$ cat src/rtl/sid_pkg.sv
// Shared register map and bit-position constants for the SID register-write front end.
package sid_pkg;

    typedef enum logic [2:0] {
        REG_FREQ_LO = 3'd0,
        REG_FREQ_HI = 3'd1,
        REG_PW_LO   = 3'd2,
        REG_PW_HI   = 3'd3,
        REG_ATK     = 3'd4,
        REG_SUS     = 3'd5,
        REG_WAV     = 3'd6
    } voice_reg_e;

    typedef enum logic [2:0] {
        REG_FC_LO    = 3'd0,
        REG_FC_HI    = 3'd1,
        REG_RES_FILT = 3'd2,
        REG_MODE_VOL = 3'd3
    } filt_reg_e;

    localparam logic [1:0] VOICE_FILT = 2'd3;

    localparam int unsigned WAV_GATE  = 0;
    localparam int unsigned WAV_TRI   = 4;
    localparam int unsigned WAV_SAW   = 5;
    localparam int unsigned WAV_PULSE = 6;
    localparam int unsigned WAV_NOISE = 7;

    localparam int unsigned MODE_LP = 4;
    localparam int unsigned MODE_BP = 5;
    localparam int unsigned MODE_HP = 6;

endpackage

$ cat src/rtl/sid_reg_if_if.sv
// Pin-level register write bus: strobe, voice select, address and data.
interface sid_wr_bus;
    logic       wr_strobe;
    logic [1:0] voice_sel;
    logic [2:0] addr;
    logic [7:0] wr_data;

    modport master (output wr_strobe, output voice_sel, output addr, output wr_data);
    modport slave  (input  wr_strobe, input  voice_sel, input  addr, input  wr_data);
endinterface

$ cat src/rtl/sid_reg_if_strobe_sync.sv
// Multi-stage synchronizer for the asynchronous write strobe plus rising-edge detect.
module sid_strobe_sync #(
    parameter int unsigned SYNC_STAGES = 2
) (
    input  logic clk,
    input  logic rst_n,
    input  logic strobe_async,
    output logic strobe_rise
);

    logic [SYNC_STAGES-1:0] sync_q, sync_d;
    logic                   hist_q, hist_d;

    // Flops reset high so a strobe already high at reset release is not seen as an edge.
    always_comb begin
        sync_d      = {sync_q[SYNC_STAGES-2:0], strobe_async};
        hist_d      = sync_q[SYNC_STAGES-1];
        strobe_rise = sync_q[SYNC_STAGES-1] & ~hist_q;
    end

    always_ff @(posedge clk or negedge rst_n) begin
        if (!rst_n) begin
            sync_q <= '1;
            hist_q <= 1'b1;
        end else begin
            sync_q <= sync_d;
            hist_q <= hist_d;
        end
    end

endmodule

$ cat src/rtl/sid_reg_if.sv
// SID register-write front end: decodes synchronized strobe writes into the
// per-voice and filter register file and generates gate-edge pulses.
module sid_reg_if
    import sid_pkg::*;
#(
    parameter int unsigned NUM_VOICES  = 3,
    parameter int unsigned SYNC_STAGES = 2
) (
    input  logic                      clk,
    input  logic                      rst_n,
    input  logic                      ena,
    sid_wr_bus.slave                  wr,
    output logic [16*NUM_VOICES-1:0]  freq,
    output logic [12*NUM_VOICES-1:0]  pw,
    output logic [8*NUM_VOICES-1:0]   atk_dcy,
    output logic [8*NUM_VOICES-1:0]   sus_rel,
    output logic [8*NUM_VOICES-1:0]   wav_ctrl,
    output logic [10:0]               fc,
    output logic [7:0]                res_filt,
    output logic [7:0]                mode_vol,
    output logic [NUM_VOICES-1:0]     gate_on,
    output logic [NUM_VOICES-1:0]     gate_off,
    output logic                      wr_ack
);

    logic strobe_rise;
    logic commit;

    logic [7:0] freq_lo_q [NUM_VOICES];
    logic [7:0] freq_lo_d [NUM_VOICES];
    logic [7:0] freq_hi_q [NUM_VOICES];
    logic [7:0] freq_hi_d [NUM_VOICES];
    logic [7:0] pw_lo_q   [NUM_VOICES];
    logic [7:0] pw_lo_d   [NUM_VOICES];
    logic [3:0] pw_hi_q   [NUM_VOICES];
    logic [3:0] pw_hi_d   [NUM_VOICES];
    logic [7:0] atk_q     [NUM_VOICES];
    logic [7:0] atk_d     [NUM_VOICES];
    logic [7:0] sus_q     [NUM_VOICES];
    logic [7:0] sus_d     [NUM_VOICES];
    logic [7:0] wav_q     [NUM_VOICES];
    logic [7:0] wav_d     [NUM_VOICES];

    logic [2:0] fc_lo_q, fc_lo_d;
    logic [7:0] fc_hi_q, fc_hi_d;
    logic [7:0] res_filt_q, res_filt_d;
    logic [7:0] mode_vol_q, mode_vol_d;

    logic [NUM_VOICES-1:0] gate_prev_q, gate_prev_d;
    logic [NUM_VOICES-1:0] gate_on_q, gate_on_d;
    logic [NUM_VOICES-1:0] gate_off_q, gate_off_d;
    logic                  wr_ack_q, wr_ack_d;

    sid_strobe_sync #(
        .SYNC_STAGES (SYNC_STAGES)
    ) u_strobe_sync (
        .clk          (clk),
        .rst_n        (rst_n),
        .strobe_async (wr.wr_strobe),
        .strobe_rise  (strobe_rise)
    );

    // The edge is consumed whether or not ena is high; a disabled write is simply lost.
    assign commit = strobe_rise & ena;

    always_comb begin
        freq_lo_d  = freq_lo_q;
        freq_hi_d  = freq_hi_q;
        pw_lo_d    = pw_lo_q;
        pw_hi_d    = pw_hi_q;
        atk_d      = atk_q;
        sus_d      = sus_q;
        wav_d      = wav_q;
        fc_lo_d    = fc_lo_q;
        fc_hi_d    = fc_hi_q;
        res_filt_d = res_filt_q;
        mode_vol_d = mode_vol_q;
        wr_ack_d   = 1'b0;

        if (commit) begin
            wr_ack_d = 1'b1;
            if (wr.voice_sel == VOICE_FILT) begin
                case (filt_reg_e'(wr.addr))
                    REG_FC_LO:    fc_lo_d    = wr.wr_data[2:0];
                    REG_FC_HI:    fc_hi_d    = wr.wr_data;
                    REG_RES_FILT: res_filt_d = wr.wr_data;
                    REG_MODE_VOL: mode_vol_d = wr.wr_data;
                    default: ;
                endcase
            end else begin
                for (int unsigned v = 0; v < NUM_VOICES; v++) begin
                    if (32'(wr.voice_sel) == v) begin
                        case (voice_reg_e'(wr.addr))
                            REG_FREQ_LO: freq_lo_d[v] = wr.wr_data;
                            REG_FREQ_HI: freq_hi_d[v] = wr.wr_data;
                            REG_PW_LO:   pw_lo_d[v]   = wr.wr_data;
                            REG_PW_HI:   pw_hi_d[v]   = wr.wr_data[3:0];
                            REG_ATK:     atk_d[v]     = wr.wr_data;
                            REG_SUS:     sus_d[v]     = wr.wr_data;
                            REG_WAV:     wav_d[v]     = wr.wr_data;
                            default: ;
                        endcase
                    end
                end
            end
        end

        // Gate edges are taken from the stored WAV register, so pulses land one cycle after commit.
        for (int unsigned v = 0; v < NUM_VOICES; v++) begin
            gate_prev_d[v] = wav_q[v][WAV_GATE];
            gate_on_d[v]   = wav_q[v][WAV_GATE] & ~gate_prev_q[v];
            gate_off_d[v]  = ~wav_q[v][WAV_GATE] & gate_prev_q[v];
        end
    end

    always_ff @(posedge clk or negedge rst_n) begin
        if (!rst_n) begin
            freq_lo_q   <= '{default: '0};
            freq_hi_q   <= '{default: '0};
            pw_lo_q     <= '{default: '0};
            pw_hi_q     <= '{default: '0};
            atk_q       <= '{default: '0};
            sus_q       <= '{default: '0};
            wav_q       <= '{default: '0};
            fc_lo_q     <= '0;
            fc_hi_q     <= '0;
            res_filt_q  <= '0;
            mode_vol_q  <= '0;
            gate_prev_q <= '0;
            gate_on_q   <= '0;
            gate_off_q  <= '0;
            wr_ack_q    <= 1'b0;
        end else begin
            freq_lo_q   <= freq_lo_d;
            freq_hi_q   <= freq_hi_d;
            pw_lo_q     <= pw_lo_d;
            pw_hi_q     <= pw_hi_d;
            atk_q       <= atk_d;
            sus_q       <= sus_d;
            wav_q       <= wav_d;
            fc_lo_q     <= fc_lo_d;
            fc_hi_q     <= fc_hi_d;
            res_filt_q  <= res_filt_d;
            mode_vol_q  <= mode_vol_d;
            gate_prev_q <= gate_prev_d;
            gate_on_q   <= gate_on_d;
            gate_off_q  <= gate_off_d;
            wr_ack_q    <= wr_ack_d;
        end
    end

    always_comb begin
        freq     = '0;
        pw       = '0;
        atk_dcy  = '0;
        sus_rel  = '0;
        wav_ctrl = '0;
        for (int unsigned v = 0; v < NUM_VOICES; v++) begin
            freq[16*v +: 16]    = {freq_hi_q[v], freq_lo_q[v]};
            pw[12*v +: 12]      = {pw_hi_q[v], pw_lo_q[v]};
            atk_dcy[8*v +: 8]   = atk_q[v];
            sus_rel[8*v +: 8]   = sus_q[v];
            wav_ctrl[8*v +: 8]  = wav_q[v];
        end
    end

    assign fc       = {fc_hi_q, fc_lo_q};
    assign res_filt = res_filt_q;
    assign mode_vol = mode_vol_q;
    assign gate_on  = gate_on_q;
    assign gate_off = gate_off_q;
    assign wr_ack   = wr_ack_q;

endmodule

$ cat src/flat_wrapper.sv
// flat-port wrapper written by rule: the top's interface ports become plain ports
module sid_reg_if_flat import sid_pkg::*;
#(
    parameter int unsigned NUM_VOICES  = 3,
    parameter int unsigned SYNC_STAGES = 2
)
  (clk, rst_n, ena, freq, pw, atk_dcy, sus_rel, wav_ctrl, fc, res_filt, mode_vol, gate_on, gate_off, wr_ack, wr_wr_strobe, wr_voice_sel, wr_addr, wr_wr_data);
  sid_wr_bus wr_i ();
  input  logic clk;
  input  logic rst_n;
  input  logic ena;
  output logic [16*NUM_VOICES-1:0] freq;
  output logic [12*NUM_VOICES-1:0] pw;
  output logic [8*NUM_VOICES-1:0] atk_dcy;
  output logic [8*NUM_VOICES-1:0] sus_rel;
  output logic [8*NUM_VOICES-1:0] wav_ctrl;
  output logic [10:0] fc;
  output logic [7:0] res_filt;
  output logic [7:0] mode_vol;
  output logic [NUM_VOICES-1:0] gate_on;
  output logic [NUM_VOICES-1:0] gate_off;
  output logic wr_ack;
  input wire logic [$bits(wr_i.wr_strobe)-1:0] wr_wr_strobe;
  input wire logic [$bits(wr_i.voice_sel)-1:0] wr_voice_sel;
  input wire logic [$bits(wr_i.addr)-1:0] wr_addr;
  input wire logic [$bits(wr_i.wr_data)-1:0] wr_wr_data;
  assign wr_i.wr_strobe = wr_wr_strobe;
  assign wr_i.voice_sel = wr_voice_sel;
  assign wr_i.addr = wr_addr;
  assign wr_i.wr_data = wr_wr_data;
  sid_reg_if #(.NUM_VOICES(NUM_VOICES), .SYNC_STAGES(SYNC_STAGES)) u_core (.clk(clk), .rst_n(rst_n), .ena(ena), .wr(wr_i), .freq(freq), .pw(pw), .atk_dcy(atk_dcy), .sus_rel(sus_rel), .wav_ctrl(wav_ctrl), .fc(fc), .res_filt(res_filt), .mode_vol(mode_vol), .gate_on(gate_on), .gate_off(gate_off), .wr_ack(wr_ack));
endmodule
$ cat config.mk
export PLATFORM = asap7
export DESIGN_NAME = sid_reg_if_flat
export DESIGN_NICKNAME = d
export VERILOG_FILES = /design/src/rtl/sid_pkg.sv /design/src/rtl/sid_reg_if_if.sv /design/src/rtl/sid_reg_if_strobe_sync.sv /design/src/rtl/sid_reg_if.sv /design/src/flat_wrapper.sv
export SDC_FILE = /design/constraint.sdc
export NUM_CORES = 1
export LEC_CHECK = 0
export ABC_AREA = 1
export BUFFER_PORTS_ARGS = -buffer_cell BUFx2_ASAP7_75t_R
export CAP_MARGIN = 20
export CORE_UTILIZATION = 50
export CORNER = TC
export CTS_CLUSTER_SIZE = 40
export DETAILED_ROUTE_END_ITERATION = 16
export PLACE_DENSITY = 0.73
export SLEW_MARGIN = 20
export SYNTH_ARGS = -nofsm -noshare
export SYNTH_HDL_FRONTEND = slang
export SYNTH_SLANG_ARGS = --single-unit
$ cat constraint.sdc
# times in ps, capacitances in fF
create_clock -name clk -period 290 [get_ports clk]
set_input_delay 29 -clock clk [delete_from_list [all_inputs] [get_ports clk]]
set_output_delay 29 -clock clk [all_outputs]
set_load 1 [all_outputs]
=== Word level (Yosys, flattened, before mapping) ===
Cells that the tools add are included.

* Bits of input ports: 17
* Flip-flop bits (word level): 196
* Word-level logic and storage cells: 84
* Output and inout bits: 190

* Muxes and demuxes: 1
* Reductions and logical operators: 27
* Equality and inequality tests: 9
* Bitwise logic cells: 16

{| class="wikitable"
|+ Operator list
! cell !! count
|-
| $reduce_and 4->1 || 21
|-
| $reduce_and 3->1 || 4
|-
| $eq 3x3->1 const B || 3
|-
| $and 1x1->1 || 8
|-
| $not 1->1 || 8
|-
| $eq 3x2->1 const B || 2
|-
| $eq 2x2->1 const B || 2
|-
| $eq 3x1->1 const B || 1
|-
| $logic_not 3->1 || 1
|-
| $eq 2x1->1 const B || 1
|-
| $logic_not 2->1 || 1
|-
| $mux 1 || 1
|}

=== Longest topological paths before layout ===
* Depth after elaboration: 4
* Depth in mapped cells: 8

=== Modules after synthesis ===
A second synthesis with hierarchy kept.

* Cells, all modules: 1080
* Area total of the unflattened synthesis: 164.871 sq um

{| class="wikitable"
|+ By module, submodules not included
! module !! cells each !! times used !! seq. area each (sq um) !! area each (sq um)
|-
| sid_reg_if || 1072 || 1 || 73.162 || 163.383
|-
| sid_strobe_sync || 8 || 1 || 1.137 || 1.487
|}

=== Worst setup path before layout ===
No wires, ideal clock.

* Kind: reg-to-reg
* Start point: register u_core.u_strobe_sync.hist_q
* End point: register u_core.mode_vol_q[0], in the netlist u_core.mode_vol[0]
* Data arrival time: 224.4 ps
* Data required time: 268.4 ps
* Setup slack: 44.0 ps
* Buffers on the path: 1
* Cell stages (with the launch flop): 7
* Path through: DFFASRHQNx1 > NAND2x2 > NOR2x2 > NAND2x2 > BUFx6f > OAI21x1 > NAND2x2

* Longest elaborated chain between the ends: 4

{| class="wikitable"
|+ Ends and longest elaborated chain
! what !! line !! source
|-
| start: declaration || sid_reg_if_strobe_sync.sv:12 || <nowiki>logic hist_q, hist_d;</nowiki>
|-
| start signal: assignment || sid_reg_if_strobe_sync.sv:27 || <nowiki>hist_q <= hist_d;</nowiki>
|-
| $not 1->1 || sid_reg_if_strobe_sync.sv:18 || <nowiki>strobe_rise = sync_q[SYNC_STAGES-1] & ~hist_q;</nowiki>
|-
| $and 1x1->1 || sid_reg_if_strobe_sync.sv:18 ||
|-
| $and 1x1->1 || sid_reg_if.sv:64 || <nowiki>assign commit = strobe_rise & ena;</nowiki>
|-
| named net u_core.commit || sid_reg_if.sv:27 || <nowiki>logic commit;</nowiki>
|-
| $reduce_and 3->1 (no line) || -- ||
|-
| end signal: assignment || sid_reg_if.sv:144 || <nowiki>mode_vol_q <= mode_vol_d;</nowiki>
|-
| end: declaration || sid_reg_if.sv:47 || <nowiki>logic [7:0] mode_vol_q, mode_vol_d;</nowiki>
|}

The timed path passes the listed nets, and every way through them passes these cells.
A chain may end at the register's enable or synchronous reset.

=== Worst setup path after layout ===
* Start point: register u_core.u_strobe_sync.hist_q
* End point: register u_core.sus_q (netlist bit u_core.sus_rel[7])

* Longest elaborated chain between the ends: 4

{| class="wikitable"
|+ Ends and longest elaborated chain
! what !! line !! source
|-
| $not 1->1 || sid_reg_if_strobe_sync.sv:18 ||
|-
| $and 1x1->1 || sid_reg_if_strobe_sync.sv:18 ||
|-
| $and 1x1->1 || sid_reg_if.sv:64 ||
|-
| named net u_core.commit || sid_reg_if.sv:27 ||
|-
| $reduce_and 4->1 (no line) || -- ||
|-
| end signal: assignment || sid_reg_if.sv:139 || <nowiki>sus_q <= sus_d;</nowiki>
|-
| end: declaration || sid_reg_if.sv:39 || <nowiki>logic [7:0] sus_q [NUM_VOICES];</nowiki>
|}

The timed path passes the listed nets, and every way through them passes these cells.

==> results.md <==
- Top cell by count, worst path: NAND2x2
- Reg2reg start: u_core.u_strobe_sync.hist_q
- Post-synthesis simple-gate area fraction: 0.301
- Adder-cell area share of the yosys netlist: 0
- Vias in the first global route: 10200
- Hpwl dp: 2600 um
- Unrepaired setup endpoints after global routing: false
- Area of the die: 415 um2
- Initial Util: 0.510
- Worst Skew: 5.59 ps
- CP Data Arrival Time: 333 ps
- Reg area: between 70 and 80 um2
- Mapped Area: roughly 170 um2
- Worst-path cell chain: NAND2x2 > NOR2x2 > NAND2x2 > BUFx6f > OAI21x1 > NAND2x1
- Area Overhead vs Synth: 15.9%
- Worst setup margin: 22.6 ps
- Initial drt markers: 216
- IO Port Bufs: 206
- CP Max Fanout: 37
- Period utilization: 0.922
- Worst-Skew Late Latency: 87 ps
- Final setup TNS: 0 ps
- Delay-heaviest family, CP: simple AND/OR/NAND/NOR gates
- MaxCap Viol Count: 0
- Antenna-violating nets left: 0
- Clock sinks: 196
- Distinct cells, synth: 23
- Largest family of logic cells by synthesized area: simple AND/OR/NAND/NOR gates
- DRT Pass-1 Iters: 3
- Crit Path Class: flip-flop to flip-flop
- Compound-Gate Fraction of Synth Area: 0.128
- First-pass GRT wire length: roughly 5800 um
- Core box area: 331 um2
- Synth Flop Type: DFFASRHQNx1
- Synth area leader: DFFASRHQNx1
- Xor and xnor area share after synthesis: 0
- Fin Hold WS: around 5.5 ps
- Required @ worst endpoint: 356 ps
- CTS tree: built
- Register area share after synthesis: 0.440
- FF+latch count, synth: 196
- Die height: 20.4 um
- Layout Cells excl Fill: 1622
- Status: finished clean
- Slowest-stage cell, CP: DFFASRHQNx1
- Die X: between 20 and 25 um
- ANT cells: 0
- Relative slew slack: 0.528
- Synth top area share: 0.440
- Buffers plus inverters on the worst setup path: 1
- Standard-cell rows: 67
- CTS root buf: BUFx4
- Hold_sp: wr_wr_data[7]
- Top Ports: ~210
- Worst-Margin Slew: 151 ps
- Clock Tree Buf Depth: 2
- Largest net degree at the start of global routing: 60
- Endpoints failing setup: 0
- Critical Path End Type: flip-flop
- Worst setup SP type: flip-flop
- Synth warnings: 1
- Place WS: 26.9 ps
- Pins Over Slew Limit: 0
- P per Cell Area: 7990 mW/mm2
- GRT Total Usage: 0.113
- Synth area leaders: DFFASRHQNx1 (44%), NAND3x1 (17%), OAI21x1 (13%), NAND2x1 (8.4%), INVx1 (5.2%)
- Via density per instance: about 6.9
- Placed Instances: 1575
- Worst min path class: input pin to flip-flop
- Leakage Power: 135 nW
- Mean Syn Cell Area: 0.156 um2
- Fin nets: 1493
- Total power: ~1.6 mW
- CP Launch Point: u_core.u_strobe_sync.hist_q
- RePlAce Congestion: 0.563
- Commonest cells post-synth: INVx1 (199), DFFASRHQNx1 (196), OAI21x1 (184)
- Post-Syn Instances: 1082
- DRC errors left: 0
- Fill cells: 1797
- Total CTS buffers: 17
- Tmin final: between 200 and 300 ps
- Asr flop ratio synth: 1.00
- GRT Residual Overflow: 0
- Fmax: approximately 3.7 GHz
- Multi-input gate area: a little over 70 um2
- Post-Route WL: 3790 um
- DR vias: 11200
- Worst VDD drop: 4.36 mV
- Clock transition at path regs: between 20 and 25 ps
- Wire length per cell: 2.34 um
- H-Tree Level Count: 4
- Fin. Hold Viols: 0
- Most frequent cell after synthesis: INVx1
- Slowest stage delay, CP: 79 ps
- Ratio of cells with drive above 1 in the final layout: 0.241
==> placed cells by master (no fill, tap or decap) <==
cell type | netlist | routed
AND2x2 | 6 | 6
AND3x1 | 1 | 1
AOI21x1 | 1 | 1
BUFx10 | 0 | 17
BUFx2 | 18 | 222
BUFx3 | 15 | 20
BUFx4 | 5 | 1
BUFx5 | 2 | 1
BUFx6f | 27 | 31
BUFx8 | 0 | 2
DFFASRHQNx1 | 196 | 196
INVx1 | 199 | 199
INVx2 | 5 | 5
INVx3 | 0 | 3
INVx4 | 2 | 5
INVx5 | 1 | 3
INVx6 | 0 | 2
NAND2x1 | 163 | 163
NAND2x2 | 29 | 29
NAND3x1 | 183 | 183
NAND3x2 | 1 | 1
NOR2x1 | 7 | 7
NOR2x2 | 10 | 10
OAI21x1 | 184 | 184
TIEHIx1 | 1 | 196
==> routing by layer <==
metal	up-vias	GRT usage	routed length (um)
M2	6324	0.266	1330
M3	799	0.229	1880
M5	0	0.0269	123
M4	125	0.0336	453
M6	0	0	0
M1	3916	-	-
M7	-	0	0
==> final timing paths <==
path                            cells past startpoint  slack (ps)                             end
worst min register to register                      1          45  u_core.u_strobe_sync.sync_q[1]
worst min-delay path                                4           6                 u_core.freq[23]
max in group asynchronous                           5         202             u_core.wav_ctrl[17]
worst max-delay path                                6          23               u_core.sus_rel[7]
worst max register to register                      6          23               u_core.sus_rel[7]
min in group asynchronous                           5          15                 u_core.freq[33]
==> flip-flops by register name, indices dropped and copies added, names as in the netlist <==
signal / cells
u_core.atk_dcy: 24
u_core.fc_hi_q: 8
u_core.fc_lo_q: 3
u_core.freq: 48
u_core.gate_off: 3
u_core.gate_on: 3
u_core.gate_prev_q: 3
u_core.mode_vol: 8
u_core.pw: 36
u_core.res_filt: 8
u_core.sus_rel: 24
u_core.u_strobe_sync.hist_q: 1
u_core.u_strobe_sync.sync_q: 2
u_core.wav_ctrl: 24
u_core.wr_ack: 1
==> final cells by class <==
type,instances,share of cell area
clock inverters,10,0.00469
inverters,207,0.0473
flip-flops and latches,196,0.379
repair buffers,273,0.115
tie cells,196,0.0438
well taps,134,0.0200
multi-input cells,585,0.370
clock buffers,21,0.0199
==> power by group <==
part,internal [mW],switching [mW],total [mW]
combinational,0.127,0.245,0.372
clock,0.292,0.307,0.598
sequential,0.578,0.0177,0.595
==> tightest hold or removal path, delay by kind of cell <==
| family | cells | cell delay (ps) |
|---|---|---|
| AND/OR/NAND/NOR | 2 | 33 |
| buffers and inverters | 2 | 43 |
==> cells by family after synthesis <==
kind of cell    Yosys count
buf+inv                 300
compound gates          185
flops                   196
simple gates            400
other cells               1
==> through the flow <==
| stage | utilization | area [um2] |
|---|---|---|
| global placement | 0.573 | 190 |
| detailed placement | 0.573 | 190 |
| global route | 0.591 | 196 |
| finish | 0.591 | 196 |
| floorplan | - | 177 |
| CTS | 0.591 | 196 |
==> repair_timing <==
item,CTS,global route
endpoints found under the hold margin,86,0
setup buffers,0,0
hold buffers,16,0
Note: power is estimated with default switching activity, not from simulation.
